==> src/rtl/ir_queue.sv <==
// rtl/ir_queue.sv - bus-side instruction FIFO presenting opcode/operand under valid/ack.
// Optional IR_OPERAND_OUT_EN adds a registered tristate operand driver onto busOUT.
module ir_queue #(
  parameter int WIDTH = 16,
  parameter int OPC_W = 4,
  parameter int DEPTH = 4
) (
  input  logic                       clk,
  input  logic                       reset,
  input  logic [WIDTH-1:0]           busIN,
  input  logic                       IR_IN,
  input  logic                       ack,
`ifdef IR_OPERAND_OUT_EN
  input  logic                       IR_OUT,
  output logic [WIDTH-1:0]           busOUT,
`endif
  output logic                       valid,
  output logic [OPC_W-1:0]           opcode,
  output logic [WIDTH-OPC_W-1:0]     operand,
  output logic                       full,
  output logic                       empty,
  output logic [$clog2(DEPTH):0]     count,
  output logic                       overflow
);

  localparam int AW = $clog2(DEPTH);
  localparam int CW = AW + 1;
  localparam logic [CW-1:0] C_ONE  = CW'(1);
  localparam logic [CW-1:0] C_LAST = CW'(DEPTH - 1);

  typedef enum logic [1:0] {
    S_EMPTY,
    S_PARTIAL,
    S_FULL
  } occ_t;

  logic [WIDTH-1:0] r_mem [DEPTH];
  logic [AW-1:0]    r_wr_ptr;
  logic [AW-1:0]    r_rd_ptr;
  logic [CW-1:0]    r_count;
  logic             r_overflow;
  occ_t             r_state;

  logic             w_pop;
  logic             w_push;
  logic [WIDTH-1:0] w_head;

  assign empty = (r_state == S_EMPTY);
  assign full  = (r_state == S_FULL);
  assign valid = !empty;
  assign count = r_count;
  assign overflow = r_overflow;

  // A pop frees the slot in the same edge, so a full queue still accepts a load.
  assign w_pop  = valid & ack;
  assign w_push = IR_IN & (!full | w_pop);

  assign w_head  = r_mem[r_rd_ptr];
  assign opcode  = empty ? '0 : w_head[WIDTH-1 -: OPC_W];
  assign operand = empty ? '0 : w_head[WIDTH-OPC_W-1:0];

  always_ff @(posedge clk) begin
    if (!reset && w_push) begin
      r_mem[r_wr_ptr] <= busIN;
    end
  end

  always_ff @(posedge clk) begin
    if (reset) begin
      r_wr_ptr   <= '0;
      r_rd_ptr   <= '0;
      r_count    <= '0;
      r_overflow <= 1'b0;
      r_state    <= S_EMPTY;
    end else begin
      if (w_push) begin
        r_wr_ptr <= r_wr_ptr + 1'b1;
      end
      if (w_pop) begin
        r_rd_ptr <= r_rd_ptr + 1'b1;
      end
      if (IR_IN && !w_push) begin
        r_overflow <= 1'b1;
      end
      if (w_push && !w_pop) begin
        r_count <= r_count + C_ONE;
        case (r_state)
          S_EMPTY:   r_state <= (C_LAST == '0) ? S_FULL : S_PARTIAL;
          S_PARTIAL: r_state <= (r_count == C_LAST) ? S_FULL : S_PARTIAL;
          default:   r_state <= r_state;
        endcase
      end else if (w_pop && !w_push) begin
        r_count <= r_count - C_ONE;
        case (r_state)
          S_FULL:    r_state <= (C_LAST == '0) ? S_EMPTY : S_PARTIAL;
          S_PARTIAL: r_state <= (r_count == C_ONE) ? S_EMPTY : S_PARTIAL;
          default:   r_state <= r_state;
        endcase
      end
    end
  end

`ifdef IR_OPERAND_OUT_EN
  logic             r_bus_en;
  logic [WIDTH-1:0] r_bus_word;

  // Snapshot of the head operand; reading it onto the bus does not consume the entry.
  always_ff @(posedge clk) begin
    if (reset) begin
      r_bus_en   <= 1'b0;
      r_bus_word <= '0;
    end else begin
      r_bus_en   <= IR_OUT;
      r_bus_word <= {{OPC_W{1'b0}}, operand};
    end
  end

  assign busOUT = r_bus_en ? r_bus_word : {WIDTH{1'bz}};
`endif

endmodule

==> config.mk <==
export PLATFORM = ihp-sg13g2
export DESIGN_NAME = ir_queue
export DESIGN_NICKNAME = d
export VERILOG_FILES = /design/src/rtl/ir_queue.sv
export SDC_FILE = /design/constraint.sdc
export NUM_CORES = 1
export LEC_CHECK = 0
export CAP_MARGIN = 0
export CORE_UTILIZATION = 40
export DETAILED_ROUTE_END_ITERATION = 12
export DONT_BUFFER_PORTS = 1
export GPL_TIMING_DRIVEN = 0
export PLACE_DENSITY = 0.66
export SYNTH_ARGS = -nofsm -noshare
export SYNTH_HDL_FRONTEND = slang
export SYNTH_SLANG_ARGS = --single-unit
==> constraint.sdc <==
create_clock -name clk -period 1.28 [get_ports clk]
set_input_delay 0.128 -clock clk [delete_from_list [all_inputs] [get_ports clk]]
set_output_delay 0.128 -clock clk [all_outputs]
set_load 0.005 [all_outputs]
# ---- Word-level counts from Yosys, hierarchy flattened
# Memories as Yosys holds them, arrays and structs flattened. A register that Yosys moved wholly into a read port is not among the register bits.
# Cells that the tools add are included.
dict set report word_totals {
  in_bits 20
  n_memories 1
  out_inout_bits 23
  ram_bits 64
  register_bits 10
}
# name words width read_ports rd_clocked_by_memory_dff write_ports line_no
set memory_table {}
lappend memory_table {r_mem 4 16 1 1 1 37} ;# logic [WIDTH-1:0] r_mem [DEPTH];
dict set report op_classes {
  bitwise_logic 3
  addsub 4
  muxes 14
  reduce_logical 13
  n_eq_ne 5
}
# op n
set ops {}
lappend ops {{$mux W12} 1}
lappend ops {{$mux W2} 5}
lappend ops {{$pmux W2 S2} 2}
lappend ops {{$mux W3} 2}
lappend ops {{$logic_not A1 Y1} 5}
lappend ops {{$add A2 B1 Y2 const B} 2}
lappend ops {{$logic_and A1 B1 Y1} 4}
lappend ops {{$mux W4} 1}
lappend ops {{$add A3 B1 Y3 const B} 1}
lappend ops {{$eq A3 B1 Y1 const B} 1}
lappend ops {{$eq A3 B2 Y1 const B} 1}
lappend ops {{$mux W1} 3}
lappend ops {{$ne A3 B2 Y1 const B} 1}
lappend ops {{$reduce_and A3 Y1} 1}
lappend ops {{$reduce_bool A3 Y1} 1}
lappend ops {{$sub A3 B1 Y3 const B} 1}
lappend ops {{$and A1 B1 Y1} 2}
lappend ops {{$eq A2 B1 Y1 const B} 1}
lappend ops {{$eq A2 B2 Y1 const B} 1}
lappend ops {{$logic_not A2 Y1} 1}
lappend ops {{$reduce_bool A2 Y1} 1}
lappend ops {{$or A1 B1 Y1} 1}

# ---- Logic depth before layout (Yosys ltp)
# Gate-level depths: netlist of the first run.
dict set report logic_depth {
  word_depth 9
  ltp_mapped 7
  depth_no_buf 5
}

# ---- Worst setup path before layout of the first run
# No wires, ideal clock.
dict set report synth_path {
  kind {register -> register}
  startpoint {register r_state[0]}
  endpoint {memory r_mem[0][10]}
  setup_ps 122
  stages_incl_launch_ff 7
  path_slack_ps 54
  period_less_slack_ps 1226
  arrival_ps 1105
  required_time_ps 1158
  path_cell_list {dfrbpq_1 > nand2b_1 > o21ai_1 > buf_4 > nor4_2 > buf_8 > mux2_1}
}
dict set report synth_via {
  elab_chain_len 8
  elab_cells_between_ends 10
}
# element line_no
set synth_rtl {}
lappend synth_rtl {{from (decl)} 42} ;# occ_t r_state;
lappend synth_rtl {{from (signal assigned)} 88} ;# S_EMPTY: r_state <= (C_LAST == '0) ? S_FULL : S_PARTIAL;
lappend synth_rtl {{from (signal assigned)} 89} ;# S_PARTIAL: r_state <= (r_count == C_LAST) ? S_FULL : S_PARTIAL;
lappend synth_rtl {{from (signal assigned)} 90} ;# default: r_state <= r_state;
lappend synth_rtl {{$logic_not A2 Y1} 48} ;# assign empty = (r_state == S_EMPTY);
lappend synth_rtl {{$logic_not A1 Y1} 50} ;# assign valid = !empty;
lappend synth_rtl {{$and A1 B1 Y1} 55} ;# assign w_pop = valid & ack;
lappend synth_rtl {{$or A1 B1 Y1 *} 56} ;# assign w_push = IR_IN & (!full | w_pop);
lappend synth_rtl {{$and A1 B1 Y1 *} 56}
lappend synth_rtl {{$logic_and A1 B1 Y1 *} 63} ;# if (!reset && w_push) begin
lappend synth_rtl {{$mux W1 *} 63}
lappend synth_rtl {{$mux W1 (implied by the code) *} 64} ;# r_mem[r_wr_ptr] <= busIN;
lappend synth_rtl {{to (decl)} 37}
# Mark *: on every way between the ends. The rest lies on a longest branch, timed or not.

# ---- Worst setup path after layout of the first run
dict set report layout_path {
  startpoint {register r_state[0]}
  endpoint {memory r_mem[0][14]}
}
# The elaborated chain is that of the path after synthesis.

==> results of run 1 <==
-- placed cells by master, fill, tap and decap left out --
master / netlist / final
dfrbpq_2: 0 / 3
and2_2: 0 / 1
nor2b_1: 3 / 3
nor2_1: 14 / 13
buf_2: 6 / 6
buf_16: 0 / 2
mux2_1: 61 / 61
mux4_1: 16 / 16
dlygate4sd3_1: 0 / 17
xnor2_1: 3 / 3
mux2_2: 6 / 6
tiehi: 1 / 76
dfrbpq_1: 76 / 73
nand2_1: 1 / 1
inv_2: 0 / 1
a21oi_1: 4 / 4
nor4_2: 1 / 1
buf_1: 6 / 22
xor2_1: 2 / 2
o21ai_1: 4 / 4
nand2b_1: 3 / 3
nor3_2: 2 / 2
or4_1: 1 / 1
nand3b_1: 1 / 1
nand4_1: 1 / 1
or3_1: 1 / 1
and2_1: 19 / 18
nor4_1: 3 / 3
and4_1: 3 / 3
buf_8: 1 / 24
buf_4: 2 / 6
nor3_1: 2 / 2
nand3_1: 1 / 1
a221oi_1: 2 / 2
inv_1: 5 / 8
nor2_2: 0 / 1
-- critical path, cell delays in order, from the launching register on --
cell      delay (ns)
dfrbpq_2        0.20
nand2b_1        0.09
o21ai_1         0.08
buf_4           0.10
nor4_2          0.18
buf_8           0.14
buf_4           0.13
mux2_1          0.17
-- timing repair --
item / 4_1_cts / 5_1_grt
hold buffers: 17 / 0
setup buffers: 10 / 7
pin swaps: 5 / 4
resized for setup: 33 / 5
hold endpoints to repair: 70 / 0
setup endpoints to repair: 66 / 31
-- per-layer routing --
layer | vias up | share of wire, % | wire [um] | global-route usage [%]
Metal1 | 1195 | - | - | -
Metal5 | - | 0 | 0 | 0
Metal3 | 8 | 47 | 5020 | 9.69
Metal2 | 947 | 53 | 5710 | 13.6
Metal4 | 0 | 0.12 | 13 | 0
-- power by group through the flow --
stage | Clock [uW] | Sequential (uW) | Combinational (uW)
after global routing | 1720 | 4190 | 879
after floorplan | 0 | 4110 | 601
after detailed placement | 0 | 4180 | 700
final | 1580 | 4140 | 804
after global placement | 0 | 4170 | 668
after CTS | 1610 | 4150 | 794
-- cell type report --
cell class,count,area [um^2]
tie cells,76,552
clock buffers,17,392
plain buffers,14,220
flip-flops and latches,76,3730
fillers,843,7680
multi-input cells,154,2560
inverters,5,29.0
repair buffers,46,624
clock inverters,4,21.8
-- through the flow --
step           cell area [um^2]  setup WS [ns]
4_1_cts                    8030         0.0172
3_5_place_dp               7090         -0.502
2_1_floorplan              7010         0.0537
5_1_grt                    8130       -0.00586
3_3_place_gp               7010         -0.259
6_report                   8130         0.0612
-- sequential cells by signal, indices dropped and copies added (netlist names), named ones only --
name,count
r_rd_ptr,2
overflow,1
r_mem,64
r_wr_ptr,2
r_state,2
count,3
-- worst paths after layout --
check             depth (start not counted)      endpoint  slack (ns)
hold / removal                            4      count[0]        0.01
setup reg to reg                          7  r_mem[0][14]        0.06
setup / recovery                          7  r_mem[0][14]        0.06
hold reg to reg                           2      overflow        0.31
-- cells by family after synthesis --
| group | count (synthesis) | share of synthesized area (%) |
|---|---|---|
| muxes | 83 | 28.4 |
| DFF | 76 | 57.6 |
| and+or+nand+nor | 56 | 8.42 |
| buffers and inverters | 20 | 2.75 |
| AOI/OAI and AO/OA | 10 | 1.57 |
| xor gates and xnor gates | 5 | 1.12 |
| other | 1 | 0.112 |
==> qor.yml, run 1 <==
status: "finished with violations"
violations: "fanout limit"
fp.dieW_um: 162
sw_frac_of_total_pct: 16.5
pwr-share-comb_pct: 12.3
power.switching_uw: 1080
core_um2: 15800
final_util_pct: 51.4
dieHeight_um: 162
worst_pin_slew_ns: 0.220
endpoint_kind: "flop"
insertion_delay_ns: 0.34
setup_violations: 0
place.gp.congestion: 0.487
yosys-top-cells-area: "dfrbpq_1, mux2_1, mux4_1"
max_freq_ghz: 0.820
dp_hpwl_um: 7650
yosys_warnings: 1
ys_seq_area_share_pct: 57.6
hp-start: "ack"
power_frac_seq_pct: 63.4
slew_viol_final: 0
fin_nets: 410
setup-tns-final_ns: 0
synthFlopType: "dfrbpq_1"
peakVddDrop_mv: 10.6
drv_fanout: 1
cp.required_ns: 1.49
pwr_density_cell_nw_per_um2: 804
wl_per_cell_um: 27.4
routed_wl_um: 10700
clockBufferDepth: 2
via_per_inst: 5.48
num_vias: 2150
htreeDepth: 4
clkTransAtPathRegs_ns: 0.03
portBuffers: 0
grt_use_total_pct: 5.73
critical_path_arrival_ns: 1.43
rows: 33
antenna_found_initial: 0
r2r_start: "r_state[0]"
rsz0062_at_grt: "true"
final_cells: 392
io_pins: 43
grt_pass1_vias: 2363
synth_seq_cells: 76
syn_inst: 251
clockRootBuffer: "buf_4"
cts_buffers: 17
place_inst: 338
startpoint: "r_state[0]"
relSlewSlack_pct: 91.2
syn_area_per_cell_um2: 25.7
cts_sinks: 76
area_delta_synth_final_pct: 25.7
p_leak_uw: 0.539
hold_path_class: "in -> reg"
start_util_pct: 40.9
worst-path-max-fanout: 8
startpoint_type: "flop"
drt_iter0_drc: 91
finalClockSkew_ns: 0.00196
intPower_uw: 5450
ant_nets: 0
timing.hold.ws_ns: 0.0138
grt-ovfl-total: 0
yosysTopAreaCellShare_pct: 57.6
grt_max_degree: 17
grt_pass1_wl_um: 16400
cts_tree: "done"
nWellTaps: 0
diodes: 0
netlist_area_um2: 6460
drive_gt1_share_pct: 13.5
netlist_top_cells_count: "dfrbpq_1, mux2_1, and2_1"
clkPwrFrac_pct: 24.3
drv_cap: 0
synth.most_common_cell: "dfrbpq_1"
finalPower_uw: 6530
final.period_utilization_pct: 95.2
period_minus_slack_ns: 1.22
yosys.area.top_type: "dfrbpq_1"
drt_pass1_iterations: 4
drc: 0
worstSetupPathType: "reg -> reg"
hold_viol_final: 0
dieArea_um2: 26300
ys_types: 30
Note: power is estimated with default switching activity, not from simulation.
==> inputs of run 2 (changes only) <==
- PLACE_DENSITY: 0.66 -> not set
- RECOVER_POWER: not set -> 50
==> run 2 against run 1 <==
Effect of this change:
- the flow still finishes with violations (fanout limit)
- global-route usage hardly changed
- core utilization is 0.21 points higher
- critical path depth is 2 lower
- flip-flop and latch count stayed put
- sequential share of layout area is 0.16 points lower
- clock skew is 0.0029 ns higher
- total power is 0.50% lower
- wire length is 0.78% lower
- critical path type is now reg -> out
- largest power group unchanged
- highest routed layer unchanged
==> qor.yml, run 2 (synthesized netlist as in run 1, its figures left out) <==
grt_use_total_pct: 5.76  # +0.034 points
pwr_density_cell_nw_per_um2: 796  # -0.90%
hp-start: "IR_IN"
cts_sinks: 76  # unchanged
max_freq_ghz: 0.828  # +0.92%
fp.dieW_um: 162  # unchanged
ant_nets: 0  # unchanged
core_um2: 15800  # unchanged
grt_pass1_vias: 2408  # +1.9%
dpl-instance-area_um2: 7090  # unchanged
drc: 0  # unchanged
insertion_delay_ns: 0.33  # about the same
antenna_found_initial: 0  # unchanged
hold_path_class: "in -> reg"
metal4_length_um: 55  # +320%
largest_reg_flops: 64  # unchanged
final.period_utilization_pct: 94.4  # -0.87 points
r2r_start: "r_state[0]"
max_stage_delay_ns: 0.23  # +0.03 ns
drt_pass1_iterations: 4  # unchanged
status: "finished with violations"
multiInputGateArea_um2: 2560  # about the same
worst-path-max-fanout: 8  # unchanged
finalClockSkew_ns: 0.00484  # +0.00288 ns
via_per_inst: 5.56  # +1.4%
clockRootBuffer: "buf_4"
grt_max_degree: 17  # unchanged
largest-register: "r_mem"
wl_per_cell_um: 27.1  # -1.3%
post-place-ws_ns: -0.536  # -0.0334 ns
path_buf_inv: 3  # unchanged
grt-ovfl-total: 0  # unchanged
startpoint_type: "flop"
clkTransAtPathRegs_ns: 0.03  # about the same
drv_cap: 0  # unchanged
slowest_stage: "mux4_1"
grt_pass1_wl_um: 16500  # +0.52%
relSlewSlack_pct: 91.2  # about the same
place.gp.congestion: 0.474  # -2.6%
drv_fanout: 1  # unchanged
final_common_cell: "tiehi"
dieArea_um2: 26300  # unchanged
final_cell_mix: "tiehi, dfrbpq_1, mux2_1, buf_8, buf_1"
final_cell_area_um2: 8160  # +0.40%
final_util_pct: 51.6  # +0.21 points
setup-tns-final_ns: 0  # unchanged
timing.hold.ws_ns: 0.0300  # +0.0162 ns
peakVddDrop_mv: 9.68  # -8.7%
drive_gt1_share_pct: 13.5  # -0.069 points
rows: 33  # unchanged
cp_cell_sequence: "buf_8, buf_8, buf_16, mux4_1, and2_1"
dieHeight_um: 162  # unchanged
slew_viol_final: 0  # unchanged
num_vias: 2192  # +2.0%
area_delta_synth_final_pct: 26.2
setup_slack_ns: 0.0723  # +0.0111 ns
holdPathEnd: "overflow"
wl_metal2_um: 5740  # +0.40%
critPathTopFamily: "buffers and inverters"
worst_pin_slew_ns: 0.222  # +0.00176 ns
dp_hpwl_um: 7440  # -2.7%
ff2ff_setup_slack_ns: 0.10  # +0.04 ns
violations: "fanout limit"
worstSetupPathType: "reg -> out"
clockBufferDepth: 2  # unchanged
setup_violations: 0  # unchanged
cp.required_ns: 1.15  # -0.34 ns
drt_iter0_drc: 76  # -16%
nFillCells: 862  # +2.3%
cpMostUsedCell: "buf_8"
cts_buffers: 17  # unchanged
p_leak_uw: 0.534  # -1.0%
routed_wl_um: 10700  # -0.78%
nWellTaps: 0  # unchanged
start_util_pct: 40.9  # unchanged
period_minus_slack_ns: 1.21  # -0.0111 ns
hold_viol_final: 0  # unchanged
rsz0062_at_grt: "false"
htreeDepth: 4  # unchanged
timing.rr.end: "r_mem[3][7]"
ff_latch_area_um2: 3730  # about the same
min_path_cells: 3  # -1
routed-wl-metal3_um: 4870  # -3.0%
diodes: 0  # unchanged
reg2regPathDepth: 7  # unchanged
endpoint_kind: "output port"
fin_nets: 412  # +0.49%
portBuffers: 0  # unchanged
cts_tree: "done"
critical_path_arrival_ns: 1.08  # -0.35 ns
io_pins: 43  # unchanged
## run 2: worst reg2reg max path, stage delays in order (launching register included)
cell and delay (ns):
dfrbpq_2 0.21, nand2b_1 0.09, o21ai_1 0.08, buf_4 0.10, nor3_2 0.11, buf_2 0.14
buf_4 0.16, mux2_1 0.18
## run 2: worst max path at each step
stage                         endpoint  slack [ns]  depth (start not counted)       start
after global routing        operand[3]       0.002                          5        flop
after global placement    r_mem[3][14]       -0.26                          6  r_state[0]
after floorplan           r_mem[0][10]        0.05                          6  r_state[0]
after CTS                  r_mem[2][3]       0.003                          8  r_state[0]
after detailed placement  r_mem[0][15]       -0.54                          7  r_state[0]
final                       operand[2]        0.07                          5        flop
## run 2: cell type report
cell class	instances	area share [%]
Inverter	5	0.400
Clock inverter	4	0.267
Sequential cell	76	45.7
Timing Repair Buffer	49	8.41
Clock buffer	17	4.80
Tie cell	76	6.76
Buffer	13	2.29
Multi-Input combinational cell	154	31.4
## run 2: report_power, final
part,internal [uW],switching [uW]
clock network,950,609
logic,544,256
registers,3960,182
## run 2: per-layer routing
layer	share of wire [%]	GRT usage (%)
Metal2	54	13.8
Metal3	46	9.68
Metal4	0.52	0
Metal5	0	0
## run 2: stage by stage
stage / power [uW] / cells
2_1_floorplan: 4710 / 326
3_3_place_gp: 4840 / 326
3_5_place_dp: 4880 / 338
4_1_cts: 6540 / 387
5_1_grt: 6760 / 394
6_report: 6500 / 394
## run 2: repair_timing
action                                  4_1_cts  5_1_grt
hold endpoints to repair                     68        0
hold buffers                                 18        0
endpoints found under the setup margin       70       52
resized for setup                            33       10
setup buffers                                11        8
pin swaps                                     5        4
==> inputs of run 3 (changes only) <==
--- a/config.mk
+++ b/config.mk
@@ -11,2 +11,3 @@
 export DONT_BUFFER_PORTS = 1
+export GPL_ROUTABILITY_DRIVEN = 0
 export GPL_TIMING_DRIVEN = 0
==> constraint.sdc (replaced) <==
create_clock -name clk -period 1.28 [get_ports clk]
set_input_delay 0.384 -clock clk [delete_from_list [all_inputs] [get_ports clk]]
set_output_delay 0.384 -clock clk [all_outputs]
set_load 0.005 [all_outputs]
==> run 3 against run 2 <==
Effect of this change:
- the flow finishes with violations (fanout limit, setup timing)
- flip-flop and latch count is the same
- fmax shrank 16%
- worst setup slack lost 0.22 ns
- critical endpoint is now operand[3]
- largest cell class unchanged
==> qor.yml, run 3 (synthesized netlist as in run 1, its figures left out) <==
grt_pass1_vias: 2405  # -0.12%
startpoint_type: "flop"
drv_cap: 0  # unchanged
min_path_cells: 1  # -2
grt_max_degree: 17  # unchanged
rsz0062_at_grt: "true"
slew_viol_final: 0  # unchanged
grt_use_total_pct: 6.02  # +0.26 points
violations: "fanout limit, setup timing"
setup_violations: 18  # +18
drv_fanout: 1  # unchanged
num_vias: 2173  # -0.87%
fin_nets: 399  # -3.2%
via_per_inst: 5.70  # +2.5%
routed_wl_um: 11100  # +4.2%
grt_pass1_wl_um: 17200  # +4.2%
dieHeight_um: 162  # unchanged
max_freq_ghz: 0.698  # -16%
critical_path_arrival_ns: 1.05  # -0.03 ns
final_cell_area_um2: 8260  # +1.2%
worstSetupPathType: "reg -> out"
period_minus_slack_ns: 1.43  # +0.224 ns
diodes: 0  # unchanged
antenna_found_initial: 0  # unchanged
clockRootBuffer: "buf_4"
ant_nets: 0  # unchanged
hold_path_class: "in -> reg"
worst-path-max-fanout: 8  # unchanged
pwr_density_cell_nw_per_um2: 794  # -0.34%
insertion_delay_ns: 0.33  # about the same
status: "finished with violations"
hold_viol_final: 0  # unchanged
drt_iter0_drc: 95  # +25%
dp_hpwl_um: 7800  # +4.8%
final_cell_mix: "tiehi, dfrbpq_1, mux2_1, buf_8"
dieArea_um2: 26300  # unchanged
timing.rr.end: "r_mem[0][12]"
r2r_start: "r_state[0]"
peakVddDrop_mv: 15.5  # +60%
start_util_pct: 40.9  # unchanged
htreeDepth: 4  # unchanged
cp.required_ns: 0.90  # -0.25 ns
endpoint_kind: "output port"
fp.dieW_um: 162  # unchanged
finalClockSkew_ns: 0.00376  # -0.00107 ns
ff2ff_setup_slack_ns: 0  # -0.10 ns
ctsHoldBuffers: 0  # -18
clkTransAtPathRegs_ns: 0.03  # about the same
clockBufferDepth: 2  # unchanged
largest_reg_flops: 64  # unchanged
drive_gt1_share_pct: 18.4  # +4.9 points
drt_pass1_iterations: 4  # unchanged
reg2regPathDepth: 10  # +3
area_delta_synth_final_pct: 27.8
core_um2: 15800  # unchanged
relSlewSlack_pct: 92.3  # +1.1 points
wl_per_cell_um: 29.2  # +7.8%
nWellTaps: 0  # unchanged
finalPower_uw: 6550  # +0.86%
worst_pin_slew_ns: 0.194  # -0.0278 ns
final_common_cell: "tiehi"
io_pins: 43  # unchanged
final.period_utilization_pct: 112  # +18 points
dpl-instance-area_um2: 7120  # +0.36%
setup_slack_ns: -0.152  # -0.224 ns
p_leak_uw: 0.532  # -0.24%
grt-ovfl-total: 0  # unchanged
endpoint: "operand[3]"
cts_buffers: 17  # unchanged
drc: 0  # unchanged
cts_tree: "done"
portBuffers: 0  # unchanged
largest-register: "r_mem"
rows: 33  # unchanged
cts_sinks: 76  # unchanged
[run 3: cell count changes in the layout (fill, tap and decap cells not counted), moves of 5 or more]
| cell | before | now |
|---|---|---|
| and2_1 | 19 | 14 |
| and2_2 | 0 | 5 |
| buf_1 | 23 | 16 |
| buf_16 | 2 | 9 |
| buf_8 | 24 | 30 |
| dlygate4sd3_1 | 18 | 0 |
[run 3: power breakdown]
group,internal (uW),switching (uW)
logic,566,252
registers,3960,195
clock network,950,634
total,5470,1080
[run 3: metrics by stage]
step / utilization [%] / setup WS [ns] / hold slack (ns) / setup TNS, ns / instances
CTS: 51.2 / -0.185 / 0.168 / -2.88 / 375
global route: 52.2 / -0.237 / 0.141 / -5.43 / 381
global placement: 44.5 / -0.260 / 0.296 / -11.41 / 326
floorplan: - / -0.00724 / 0.269 / -0.0724 / 326
finish: 52.2 / -0.152 / 0.180 / -1.98 / 381
detailed placement: 45.0 / -0.568 / 0.304 / -21.48 / 338
[run 3: critical path, stage by stage (launching register included)]
cell,delay (ns)
dfrbpq_2,0.23
buf_16,0.09
buf_16,0.08
mux4_1,0.23
and2_1,0.09
[run 3: final cells by class]
class,count,area [um^2]
fillers,851,7550
flip-flops and latches,76,3730
multi-input cells,154,2570
repair buffers,36,693
tie cells,76,552
clock buffers,17,392
plain buffers,13,269
inverters,5,32.7
clock inverters,4,21.8
[run 3: repair_timing]
action                     CTS  global route
setup endpoints to repair   66            69
pin swaps                   12            11
setup buffers               17             9
gates cloned                 0             0
gates resized for setup     59            16
hold endpoints to repair     0             0
[run 3: worst min path at each step]
stage               slack (ns)     endpoint  startpoint
global route              0.14  r_mem[0][9]    busIN[9]
detailed placement        0.30     overflow    overflow
global placement          0.30     overflow    overflow
finish                    0.18  r_mem[2][9]    busIN[9]
CTS                       0.17  r_mem[1][9]    busIN[9]
floorplan                 0.27     overflow    overflow
[run 3: metal layers]
metal	up-vias	track usage (%)	share of wire [%]	wire length [um]
Metal1	1177	-	-	-
Metal3	18	9.72	43	4800
Metal2	978	14.9	56	6280
Metal4	0	0	0.34	38
Metal5	-	0	0	0
